**src/rtl/rr_mux_nto1.sv**
```systemverilog
// -----------------------------------------------------------------------------
// rr_mux_nto1
// Registered N:1 round-robin collector. Merges N valid/ready input channels
// into a single output stream. Each output beat carries the index of the
// channel it came from on out_sel, so a downstream 1:N demux can route it
// back to the same channel.
//
// Ports
//   clk        single clock, rising edge
//   rst        synchronous, active-high reset
//   in_valid   [N]     per-channel valid
//   in_data    [N*W]   packed channel data, channel i = in_data[i*W +: W]
//   in_ready   [N]     per-channel accept, one-hot or zero
//   out_valid          output register holds a beat
//   out_data   [W]     beat payload
//   out_sel    [SW]    source channel index of the beat
//   out_ready          consumer accepts when out_valid && out_ready
// -----------------------------------------------------------------------------
module rr_mux_nto1 #(
  parameter int N  = 8,
  parameter int W  = 8,
  parameter int SW = $clog2(N)
) (
  input  logic           clk,
  input  logic           rst,
  input  logic [N-1:0]   in_valid,
  input  logic [N*W-1:0] in_data,
  output logic [N-1:0]   in_ready,
  output logic           out_valid,
  output logic [W-1:0]   out_data,
  output logic [SW-1:0]  out_sel,
  input  logic           out_ready
);

  // N expressed at index-plus-carry width, used to wrap ptr+k back below N.
  localparam logic [SW:0] N_IDX  = (SW+1)'(N);
  localparam logic [SW-1:0] LAST = SW'(N-1);

  logic          r_out_valid;
  logic [W-1:0]  r_out_data;
  logic [SW-1:0] r_out_sel;
  logic [SW-1:0] r_ptr;

  logic          w_load_en;
  logic          w_found;
  logic [SW-1:0] w_grant;
  logic [SW-1:0] w_ptr_next;
  logic [W-1:0]  w_grant_data;
  logic [N-1:0]  w_ready;

  // The output register can take a new beat when it is empty, or when the
  // beat it holds leaves this cycle (drain and refill together).
  assign w_load_en = !r_out_valid || out_ready;

  // Round-robin search: visit ptr, ptr+1, ... wrapping at N, take the first
  // valid channel. ptr+k never exceeds 2N-2, so one conditional subtract wraps.
  always_comb begin
    logic [SW:0] v_idx;
    // NOTE: every combinational output gets a default before any branch;
    // a path that leaves one unassigned would infer a latch.
    w_found = 1'b0;
    w_grant = '0;
    v_idx   = '0;
    for (int k = 0; k < N; k++) begin
      v_idx = {1'b0, r_ptr} + (SW+1)'(k);
      if (v_idx >= N_IDX) v_idx = v_idx - N_IDX;
      if (!w_found && in_valid[v_idx[SW-1:0]]) begin
        w_found = 1'b1;
        w_grant = v_idx[SW-1:0];
      end
    end
  end

  always_comb begin
    w_grant_data = in_data[w_grant*W +: W];
    w_ptr_next   = (w_grant == LAST) ? '0 : w_grant + 1'b1;
  end

  // Accept only the granted channel, and only when the register can load.
  always_comb begin
    w_ready = '0;
    if (w_found && w_load_en) w_ready[w_grant] = 1'b1;
  end

  assign in_ready = w_ready;

  // Output register FSM: state is r_out_valid (EMPTY/FULL). When it cannot
  // load (FULL and stalled) everything, including ptr, holds.
  // NOTE: sequential state uses non-blocking assignments so every register
  // samples the pre-edge values, independent of statement order.
  always_ff @(posedge clk) begin
    if (rst) begin
      r_out_valid <= 1'b0;
      r_out_data  <= '0;
      r_out_sel   <= '0;
      r_ptr       <= '0;
    end else if (w_load_en) begin
      if (w_found) begin
        r_out_valid <= 1'b1;
        r_out_data  <= w_grant_data;
        r_out_sel   <= w_grant;
        r_ptr       <= w_ptr_next;
      end else begin
        // Drained with nothing to refill: payload and index keep last values.
        r_out_valid <= 1'b0;
      end
    end
  end

  assign out_valid = r_out_valid;
  assign out_data  = r_out_data;
  assign out_sel   = r_out_sel;

endmodule

```
**config.mk**
```make
export PLATFORM = asap7
export DESIGN_NAME = rr_mux_nto1
export DESIGN_NICKNAME = d
export VERILOG_FILES = /design/src/rtl/rr_mux_nto1.sv
export SDC_FILE = /design/constraint.sdc
export NUM_CORES = 1
export LEC_CHECK = 0
export BUFFER_PORTS_ARGS = -buffer_cell BUFx2_ASAP7_75t_R
export CORE_MARGIN = 1.2
export CORE_UTILIZATION = 41
export CORNER = TC
export DETAILED_ROUTE_END_ITERATION = 16
export GPL_TIMING_DRIVEN = 0
export PLACE_DENSITY = 0.78
export SLEW_MARGIN = 20
export SYNTH_ARGS = -nofsm -noshare
export SYNTH_HDL_FRONTEND = slang
export SYNTH_SLANG_ARGS = --single-unit
```
**constraint.sdc**
```tcl
# times in ps, capacitances in fF
create_clock -name clk -period 550 [get_ports clk]
set_clock_uncertainty 15 [all_clocks]
set_input_delay 110 -clock clk [delete_from_list [all_inputs] [get_ports clk]]
set_output_delay 110 -clock clk [all_outputs]
set_load 0.5 [all_outputs]
```
**asap7_excerpts/config.mk**
```make
# Excerpt of asap7/config.mk
# A value set with ?= is a default, which the design's own settings replace.
export DONT_USE_CELLS          = *x1p*_ASAP7* *xp*_ASAP7*
export DONT_USE_CELLS          += SDF* ICG*
export IO_PLACER_H             ?= M4
export IO_PLACER_V             ?= M5
export MIN_ROUTING_LAYER       ?= M2
export MIN_CLK_ROUTING_LAYER   ?= M4
export MAX_ROUTING_LAYER       ?= M7
```
**asap7_excerpts/tech.lef**
```lef
# Excerpt of asap7/lef/asap7_tech_1x_201209.lef
LAYER M2
  TYPE ROUTING ;
  DIRECTION HORIZONTAL ;
  WIDTH 0.018 ;
  PITCH 0.045 0.036 ;
END M2
LAYER M3
  TYPE ROUTING ;
  DIRECTION VERTICAL ;
  PITCH 0.036 ;
  WIDTH 0.018 ;
END M3
LAYER M4
  TYPE ROUTING ;
  DIRECTION HORIZONTAL ;
  PITCH 0.048 ;
  WIDTH 0.024 ;
END M4
LAYER M5
  TYPE ROUTING ;
  DIRECTION VERTICAL ;
  PITCH 0.048 ;
  WIDTH 0.024 ;
END M5
LAYER M6
  TYPE ROUTING ;
  DIRECTION HORIZONTAL ;
  PITCH 0.064 ;
  WIDTH 0.032 ;
END M6
LAYER M7
  TYPE ROUTING ;
  DIRECTION VERTICAL ;
  PITCH 0.064 ;
  WIDTH 0.032 ;
  TYPE ROUTING ;
  DIRECTION VERTICAL ;
END M7
# Excerpt of asap7/lef/asap7sc7p5t_28_R_1x_220121a.lef
SITE asap7sc7p5t
  CLASS CORE ;
  SIZE 0.054 BY 0.270 ;
END asap7sc7p5t
```
**asap7_excerpts/setRC.tcl**
```tcl
# Excerpt of asap7/setRC.tcl
# Resistance in kohm and capacitance in fF, per um of wire. Final timing uses extracted values instead.
set_layer_rc -layer M2 -resistance 4.62311E-02 -capacitance 1.84542E-01
set_layer_rc -layer M3 -resistance 3.63251E-02 -capacitance 1.53955E-01
set_layer_rc -layer M4 -resistance 2.03083E-02 -capacitance 1.89434E-01
set_layer_rc -layer M5 -resistance 1.93005E-02 -capacitance 1.71593E-01
set_layer_rc -layer M6 -resistance 1.18619E-02 -capacitance 1.76146E-01
set_layer_rc -layer M7 -resistance 1.25311E-02 -capacitance 1.47030E-01
set_wire_rc -signal -resistance 3.23151E-02 -capacitance 1.73323E-01
set_wire_rc -clock -resistance 5.13971E-02 -capacitance 1.44549E-01
```
**asap7_excerpts/cells.lib**
```liberty
/* An excerpt, not the whole library; the values are those that the flow read. It holds, for a
   selection of cell families, the type with the most total area after synthesis. Some cells of the
   worst setup path after layout are included. Delay tables are given for some arcs of that path. Of
   an arc's conditions, only those that set its delay on the path are kept. Units and nominal
   conditions, the same in each file, are given once. Everything else is left out. */
/* asap7/lib/NLDM/asap7sc7p5t_AO_RVT_TT_nldm_211120.lib.gz */
library (asap7sc7p5t_AO_RVT_TT_nldm_211120) {
  delay_model : table_lookup;
  capacitive_load_unit (1,ff);
  leakage_power_unit : "1pW";
  time_unit : "1ps";
  voltage_unit : "1V";
  nom_temperature : 25;
  nom_voltage : 0.7;
  operating_conditions (PVT_0P7V_25C) {
    process : 1;
    temperature : 25;
    voltage : 0.7;
  }
  lu_table_template (delay_template_7x7_x1) {
    variable_1 : input_net_transition;
    variable_2 : total_output_net_capacitance;
  }
  cell (AO22x1_ASAP7_75t_R) {
    area : 0.13122;
    leakage_power () {
      value : 109.675;
    }
    pin (Y) {
      direction : output;
      function : "(A1 * A2) + (B1 * B2)";
    }
    pin (A1) {
      direction : input;
      capacitance : 0.373286;
      rise_capacitance : 0.373286;
      fall_capacitance : 0.372736;
    }
    pin (A2) {
      direction : input;
      capacitance : 0.408576;
      rise_capacitance : 0.404259;
      fall_capacitance : 0.408576;
    }
    pin (B1) {
      direction : input;
      capacitance : 0.396932;
      rise_capacitance : 0.396932;
      fall_capacitance : 0.391589;
    }
    pin (B2) {
      direction : input;
      capacitance : 0.423442;
      rise_capacitance : 0.423442;
      fall_capacitance : 0.423239;
    }
  }
  cell (AOI221x1_ASAP7_75t_R) {
    area : 0.20412;
    pin (Y) {
      direction : output;
      function : "(!A1 * !B1 * !C) + (!A1 * !B2 * !C) + (!A2 * !B1 * !C) + (!A2 * !B2 * !C)";
      timing () {
        related_pin : "B2";
        timing_sense : negative_unate;
        timing_type : combinational;
        when : "(A1 * !A2 * B1 * !C)";
        cell_rise (delay_template_7x7_x1) {
          index_1 ("5, 10, 20, 40, 80, 160, 320");
          index_2 ("0.72, 1.44, 2.88, 5.76, 11.52, 23.04, 46.08");
          values ( \
            "13.506, 17.7106, 26.064, 42.7138, 75.9678, 142.487, 275.414", \
            "14.8802, 19.101, 27.4676, 44.1081, 77.3775, 143.839, 276.81", \
            "17.4617, 21.7238, 30.0734, 46.7096, 80.0583, 146.479, 279.432", \
            "21.3203, 26.3189, 35.1858, 51.9759, 85.2842, 151.643, 284.655", \
            "26.5633, 32.9107, 43.6517, 62.1808, 95.6275, 162.12, 294.866", \
            "33.2562, 41.3997, 55.1912, 77.9245, 115.556, 182.893, 315.375", \
            "41.4684, 52.3513, 70.6792, 100.269, 146.35, 223.13, 357.449" \
          );
        }
      }
    }
    pin (A1) {
      direction : input;
      capacitance : 0.882277;
      rise_capacitance : 0.86557;
      fall_capacitance : 0.882277;
    }
    pin (A2) {
      direction : input;
      capacitance : 0.835462;
      rise_capacitance : 0.826787;
      fall_capacitance : 0.835462;
    }
    pin (B1) {
      direction : input;
      capacitance : 0.88196;
      rise_capacitance : 0.869518;
      fall_capacitance : 0.88196;
    }
    pin (B2) {
      direction : input;
      capacitance : 0.841105;
      rise_capacitance : 0.8349;
      fall_capacitance : 0.841105;
    }
    pin (C) {
      direction : input;
      capacitance : 0.869254;
      rise_capacitance : 0.869254;
      fall_capacitance : 0.868518;
    }
  }
}
/* asap7/lib/NLDM/asap7sc7p5t_INVBUF_RVT_TT_nldm_220122.lib.gz */
library (asap7sc7p5t_INVBUF_RVT_TT_nldm_211120) {
  lu_table_template (delay_template_7x7_x1) {
    variable_1 : input_net_transition;
    variable_2 : total_output_net_capacitance;
  }
  cell (BUFx6f_ASAP7_75t_R) {
    area : 0.1458;
    pin (Y) {
      direction : output;
      function : "A";
      timing () {
        related_pin : "A";
        timing_sense : positive_unate;
        timing_type : combinational;
        cell_rise (delay_template_7x7_x1) {
          index_1 ("5, 10, 20, 40, 80, 160, 320");
          index_2 ("2.88, 5.76, 11.52, 23.04, 46.08, 92.16, 184.32");
          values ( \
            "14.6889, 17.1104, 21.3629, 29.3102, 44.8283, 75.684, 137.297", \
            "16.4199, 18.8364, 23.095, 31.0416, 46.5694, 77.4367, 139.047", \
            "19.7255, 22.1322, 26.3731, 34.3126, 49.7557, 80.5637, 142.182", \
            "24.7103, 27.1907, 31.4782, 39.4574, 54.9336, 85.8037, 147.427", \
            "31.5073, 34.1041, 38.4662, 46.4557, 61.9693, 92.7839, 154.335", \
            "40.4254, 43.3018, 47.886, 55.9021, 71.342, 102.21, 164.215", \
            "51.7087, 55.0676, 60.1395, 68.4044, 83.7605, 114.497, 176.085" \
          );
        }
      }
    }
    pin (A) {
      direction : input;
      capacitance : 1.20287;
      rise_capacitance : 1.20169;
      fall_capacitance : 1.20287;
    }
  }
}
/* asap7/lib/NLDM/asap7sc7p5t_OA_RVT_TT_nldm_211120.lib.gz */
library (asap7sc7p5t_OA_RVT_TT_nldm_211120) {
  cell (OA211x2_ASAP7_75t_R) {
    area : 0.11664;
    leakage_power () {
      value : 158.446;
    }
    pin (Y) {
      direction : output;
      function : "(A1 * B * C) + (A2 * B * C)";
    }
    pin (A1) {
      direction : input;
      capacitance : 0.488092;
      rise_capacitance : 0.483123;
      fall_capacitance : 0.488092;
    }
    pin (A2) {
      direction : input;
      capacitance : 0.516908;
      rise_capacitance : 0.516651;
      fall_capacitance : 0.516908;
    }
    pin (B) {
      direction : input;
      capacitance : 0.393812;
      rise_capacitance : 0.393812;
      fall_capacitance : 0.387549;
    }
    pin (C) {
      direction : input;
      capacitance : 0.404454;
      rise_capacitance : 0.404454;
      fall_capacitance : 0.395856;
    }
  }
}
/* asap7/lib/NLDM/asap7sc7p5t_SEQ_RVT_TT_nldm_220123.lib */
library (asap7sc7p5t_SEQ_RVT_TT_nldm_220123) {
  cell (DFFHQNx1_ASAP7_75t_R) {
    area : 0.2916;
    leakage_power () {
      value : 229.737;
    }
    pin (QN) {
      direction : output;
      function : "IQN";
    }
    pin (CLK) {
      direction : input;
      capacitance : 0.474736;
      rise_capacitance : 0.474467;
      fall_capacitance : 0.474736;
    }
    pin (D) {
      direction : input;
      capacitance : 0.558822;
      rise_capacitance : 0.558822;
      fall_capacitance : 0.555706;
    }
    ff (IQN,IQNN) {
      clocked_on : "CLK";
      next_state : "!D";
    }
  }
}
/* asap7/lib/NLDM/asap7sc7p5t_SIMPLE_RVT_TT_nldm_211120.lib.gz */
library (asap7sc7p5t_SIMPLE_RVT_TT_nldm_211120) {
  lu_table_template (delay_template_7x7_x1) {
    variable_1 : input_net_transition;
    variable_2 : total_output_net_capacitance;
  }
  cell (AND2x4_ASAP7_75t_R) {
    area : 0.1458;
    pin (Y) {
      direction : output;
      function : "(A * B)";
      timing () {
        related_pin : "A";
        timing_sense : positive_unate;
        timing_type : combinational;
        cell_rise (delay_template_7x7_x1) {
          index_1 ("5, 10, 20, 40, 80, 160, 320");
          index_2 ("2.88, 5.76, 11.52, 23.04, 46.08, 92.16, 184.32");
          values ( \
            "19.0612, 22.6542, 28.9304, 40.6716, 63.6538, 109.417, 200.8", \
            "20.2724, 23.8726, 30.1487, 41.8927, 64.878, 110.643, 202.022", \
            "22.5396, 26.1256, 32.4097, 44.1391, 67.1405, 112.907, 204.301", \
            "26.273, 29.9718, 36.3177, 48.1194, 71.1089, 116.886, 208.277", \
            "31.665, 35.4162, 41.8738, 53.7463, 76.8391, 122.658, 214.038", \
            "38.6182, 42.5711, 49.1244, 61.0611, 84.1754, 130.051, 221.479", \
            "46.8145, 51.3175, 58.1723, 70.2715, 93.3715, 139.166, 231.21" \
          );
        }
      }
    }
    pin (A) {
      direction : input;
      capacitance : 1.02282;
      rise_capacitance : 1.02282;
      fall_capacitance : 1.00014;
    }
    pin (B) {
      direction : input;
      capacitance : 0.986417;
      rise_capacitance : 0.98545;
      fall_capacitance : 0.986417;
    }
  }
}
```
## The excerpt's cells in the synthesized netlist

Instances and area:

| cell | count | area (sq um) |
|---|---|---|
| DFFHQNx1 | 15 | 4.374 |
| OA211x2 | 27 | 3.149 |
| AO22x1 | 20 | 2.624 |
| AOI221x1 | 2 | 0.408 |
| BUFx6f | 2 | 0.292 |
| other types (36) | 227 | 23.809 |
| total | 293 | 34.657 |

## Slew, load and delay along the final worst setup path

Loads are pin plus wire capacitance. Wire resistance can move a delay away from a plain table lookup.

- Path kind: register -> output
- Clock arrival at the launching flip-flop: 44.1 ps

Arc by arc:

| cell | arc | edge in and out | wire delay to the input (ps) | input transition (ps) | fanout | output load (fF) | cell delay (ps) | output arrival (ps) |
|---|---|---|---|---|---|---|---|---|
| DFFHQNx1 | CLK to QN | rise to rise | 0.0 | 27.2 | 2 | 2.35 | 63.6 | 107.7 |
| BUFx12 | A to Y | rise to rise | 0.2 | 33.1 | 6 | 9.50 | 32.2 | 140.1 |
| BUFx12f | A to Y | rise to rise | 2.0 | 17.1 | 5 | 7.88 | 19.8 | 161.9 |
| NAND2x2 | B to Y | rise to fall | 1.4 | 12.4 | 2 | 1.05 | 8.1 | 171.4 |
| OA211x2 | C to Y | fall to fall | 0.1 | 8.3 | 2 | 1.61 | 38.5 | 210.0 |
| OR3x2 | C to Y | fall to fall | 0.2 | 16.0 | 4 | 3.47 | 42.6 | 252.8 |
| BUFx3 | A to Y | fall to fall | 0.6 | 22.4 | 2 | 1.67 | 23.1 | 276.5 |
| AOI221x1 | B2 to Y | fall to rise | 0.1 | 8.8 | 2 | 1.50 | 19.1 | 295.8 |
| OA211x2 | A1 to Y | rise to rise | 0.2 | 30.9 | 2 | 1.85 | 34.7 | 330.7 |
| AOI221x1 | A2 to Y | rise to fall | 0.3 | 16.4 | 2 | 2.08 | 26.2 | 357.1 |
| BUFx6f | A to Y | fall to fall | 0.3 | 39.4 | 5 | 4.11 | 27.8 | 385.3 |
| AOI22x1 | A1 to Y | fall to rise | 0.8 | 11.1 | 2 | 1.91 | 18.4 | 404.5 |
| BUFx6f | A to Y | rise to rise | 0.1 | 27.4 | 5 | 4.76 | 22.9 | 427.4 |
| AND2x4 | A to Y | rise to rise | 0.8 | 12.5 | 1 | 1.48 | 19.0 | 447.2 |
| BUFx6f | A to Y | rise to rise | 0.2 | 9.5 | 1 | 0.64 | 14.4 | 461.8 |

- Arrival: 461.9 ps
- Data required time: 425.0 ps
- Setup slack: -36.9 ps

==> out/summary.md <==
The via count of the first global-routing pass is 3,553. TritonCTS built the clock tree. Core outline area: 81.3 um^2.

Clock-pin slew was measured on the worst setup and hold paths at 27 ps. The last weighted congestion value of the routability-driven placer is 0.599. The post-synthesis instance total is 293. Headroom to the max-slew limit came out at 85.4%. The sum of routed wire length over all layers was 1.10 mm. The final critical-path setup slack is -36.9 ps. The tools report the number of iterations in the first detailed-routing pass as 4.

In the synthesized netlist the async set-or-reset flop fraction comes to 0%. The checks that failed: negative setup slack. Measured on the finished design, the core utilization comes to 60.5%. The cell area after placement came out at 43.4 um^2. Averaged over all synthesized cells, the footprint is 0.118 um^2. The number of nets produced by synthesis is 368.

Counting stages on the worst path, the most repeated cell is BUFx6f. The flow ran to the end, but the final reports show violations. The logs give 136 for the number of DRC markers after the initial detailed-route iteration and 12.6% for the sequential fraction of the synthesis area.

The floorplan step set the die width to 11.6 um. The synthesized netlist occupies a cell area of 34.7 um^2. The per-cell via count in the routed design was 7.57. The standard cell with the maximum stage delay on the critical path was DFFHQNx1. At the later pin of the worst-skew pair, clock insertion delay measures 44 ps. Setup violations remaining at the end of the flow were counted as 8.

Setup repair after global routing could not meet its margin everywhere. The minimum period implied by the final worst setup slack came out at 587 ps. The largest net degree at the start of global routing was 11; the max-slew violation total from the final report was 0.

The total number of placement rows came out at 33. Hold repair after CTS inserted 0 buffers. The final route contains 3,763 vias. The final layout contains 507 nets.

The logs give 462 ps for the data arrival time of the worst path and 1.69 mm for the first-pass GRT wire length. On the worst path, the slowest cell contributes a delay of 64 ps. Timing would allow up to 1.70 GHz. The final cell area excluding filler cells is 49.2 um^2, and the synthesis-to-layout area growth is 42.0%.

Clock tree synthesis found a total of 15 sinks. For this run the aggregate overflow at the end of global routing stands at 0. Of all nets on the critical path, the largest fanout is 6.

The worst setup path is captured at a primary output. The number of max-capacitance violations reported came out at 0. The run gives 417 as the number of inserted filler cells in the final layout.

For the worst setup path, the data required time is 425 ps. The critical path goes through BUFx12 > BUFx12f > NAND2x2 > OA211x2 > OR3x2 > BUFx3 > AOI221x1 > OA211x2 > AOI221x1 > BUFx6f > AOI22x1 > BUFx6f > AND2x4 > BUFx6f. The tools report the number of warnings issued by yosys as 1. Dividing the final minimum period by the clock period gives 107%.

The run gives 9.47% as the all-layer global routing usage. The logs give 0 for the hold violation count in the final report and 1 for the number of H-tree levels. Synthesis instantiated 41 different standard cells from the library. The setup TNS after final layout was -240 ps. The critical path is of the register to primary output type. The y dimension of the die works out to 11.6 um. Among all flip-flop cells after synthesis, the most frequent one is DFFHQNx1. The fraction of layout instances using a drive strength above 1 works out to 63.3%.

After detailed routing, the number of remaining DRC violations is 0. Once detail routing completed, the nets flagged for antenna violations numbered 0. In this run the tool buffered the top-level ports with 94 buffer cells.

The run gives 95 as the number of top-level design ports. The worst hold path belongs to the class register to register. The run gives 809 um as the half-perimeter wire length after detailed placement.

The detailed-route wire length per cell was 2.21 um; the number of buffers created by CTS was 3. CTS placed an instance of BUFx2 at the clock tree root. For this configuration, the core starts out at a cell density of 42.6%.

In this run, synthesis produced a sequential element count of 15. The area of the die came out at 134 um^2. No sink is reached through more buffers than the 2 on the longest clock path.

The repair_antennas step left the layout with diodes totalling 0. At the pin with the least slew margin, the transition time is 46.7 ps. STA classifies the critical path startpoint as a register.
==> layout by cell type, fill, tap and decap left out, types with 2 or more instances in the layout <==
cell / n
XNOR2x2: 6
BUFx4f: 3
NAND2x2: 5
AND2x2: 17
NAND2x1: 13
BUFx2: 93
AO221x2: 3
OR3x1: 16
INVx1: 28
NAND3x1: 2
AND4x2: 6
BUFx12f: 2
OR3x2: 7
AND3x1: 5
AND5x2: 5
OA21x2: 18
AO211x2: 3
NOR2x2: 2
BUFx3: 47
AOI21x1: 4
XOR2x2: 3
NOR3x1: 9
NOR2x1: 6
OAI21x1: 2
BUFx6f: 8
AO22x1: 20
OA31x2: 7
OR5x1: 4
AO32x1: 11
OR4x1: 4
DFFHQNx1: 15
AND5x1: 2
AND4x1: 2
AND2x4: 4
OA211x2: 27
AO21x1: 12
AOI221x1: 2
==> metal layers <==
| metal | vias to the layer above | wire length [um] | track usage, % |
|---|---|---|---|
| M7 | - | 0 | 0 |
| M6 | 0 | 0 | 0 |
| M5 | 0 | 89 | 4.40 |
| M4 | 77 | 145 | 2.24 |
| M3 | 353 | 527 | 20.2 |
| M2 | 1924 | 335 | 19.0 |
| M1 | 1409 | - | - |
==> cells in the mapped netlist (2+ instances only) <==
cell | count | share of area [%]
AND5x1 | 6 | 2.0
AND4x2 | 4 | 1.3
OR3x2 | 4 | 1.2
NAND3x1 | 2 | 0.93
INVx1 | 28 | 3.5
AND4x1 | 3 | 0.88
XNOR2x2 | 6 | 2.8
OR3x1 | 19 | 4.8
AND3x1 | 5 | 1.3
AO32x1 | 11 | 3.7
OAI21x1 | 2 | 0.67
OA31x2 | 7 | 4.4
BUFx2 | 8 | 1.7
BUFx12f | 3 | 2.3
XOR2x2 | 3 | 1.4
AO211x2 | 3 | 2.0
OA21x2 | 18 | 5.3
AOI221x1 | 2 | 1.2
AO21x1 | 12 | 3.0
OA211x2 | 27 | 9.1
NOR3x1 | 9 | 4.2
BUFx4f | 2 | 0.67
NOR2x1 | 8 | 2.0
AND2x2 | 21 | 5.3
OR4x1 | 4 | 1.2
OR5x1 | 4 | 1.3
BUFx6f | 2 | 0.84
AOI21x1 | 4 | 1.3
BUFx3 | 3 | 0.76
NAND2x1 | 18 | 4.5
AO221x2 | 2 | 0.93
DFFHQNx1 | 15 | 13
AO22x1 | 20 | 7.6
==> path summary, 6_finish.rpt <==
check | startpoint | end | slack [ps] | depth (start not counted)
min | out_data[5] | out_data[5] | 56 | 2
max | r_ptr[1] | in_ready[3] | -37 | 14
min reg2reg | out_data[5] | out_data[5] | 56 | 2
max reg2reg | r_ptr[1] | out_data[2] | 32 | 15
==> critical path, delay by kind of cell (launching register included) <==
family	cells	cell delay (ps)
AND/OR/NAND/NOR	3	70
buffers and inverters	6	140
AO/OA/AOI/OAI	5	137
flip-flops	1	64
==> sequential cells by signal, indices dropped and copies added, names as in the netlist <==
signal and cells:
out_data 8, out_sel 3, out_valid 1, r_ptr 3
==> layout make-up <==
class	count	area, um^2	area share, %
multi-input combinational	232	28.4	57.6
timing repair buffer	139	11.3	23.0
sequential	15	4.37	8.89
tap	66	1.92	3.91
buffer	12	1.68	3.41
inverter	29	1.28	2.61
clock buffer	4	0.292	0.592
==> through the flow <==
step / cells / worst slack, ps / hold slack, ps
after floorplan: 293 / 6.47 / 50.5
after global placement: 453 / -57.8 / 52.7
after detailed placement: 453 / -61.4 / 55.8
after CTS: 494 / -27.8 / 55.3
after global routing: 497 / -53.5 / 58.8
final: 497 / -36.9 / 56.5
==> repair_timing <==
| item | CTS | global route |
|---|---|---|
| setup buffers | 40 | 3 |
| endpoints found under the hold margin | 0 | 0 |
| resized for setup | 33 | 3 |
| setup endpoints to repair | 8 | 8 |
| cloned | 3 | 0 |
| pin swaps | 42 | 19 |
==> cells by family after synthesis <==
kind of cell,count (synthesis),synth area share (%)
AO/OA/AOI/OAI,112,40.9
AND/OR/NAND/NOR,110,32.4
buffers and inverters,47,9.93
XOR/XNOR,9,4.16
flip-flops,15,12.6
Power is not shown: default switching activity piles up to over one toggle a cycle in this logic, so the estimate is an artifact.
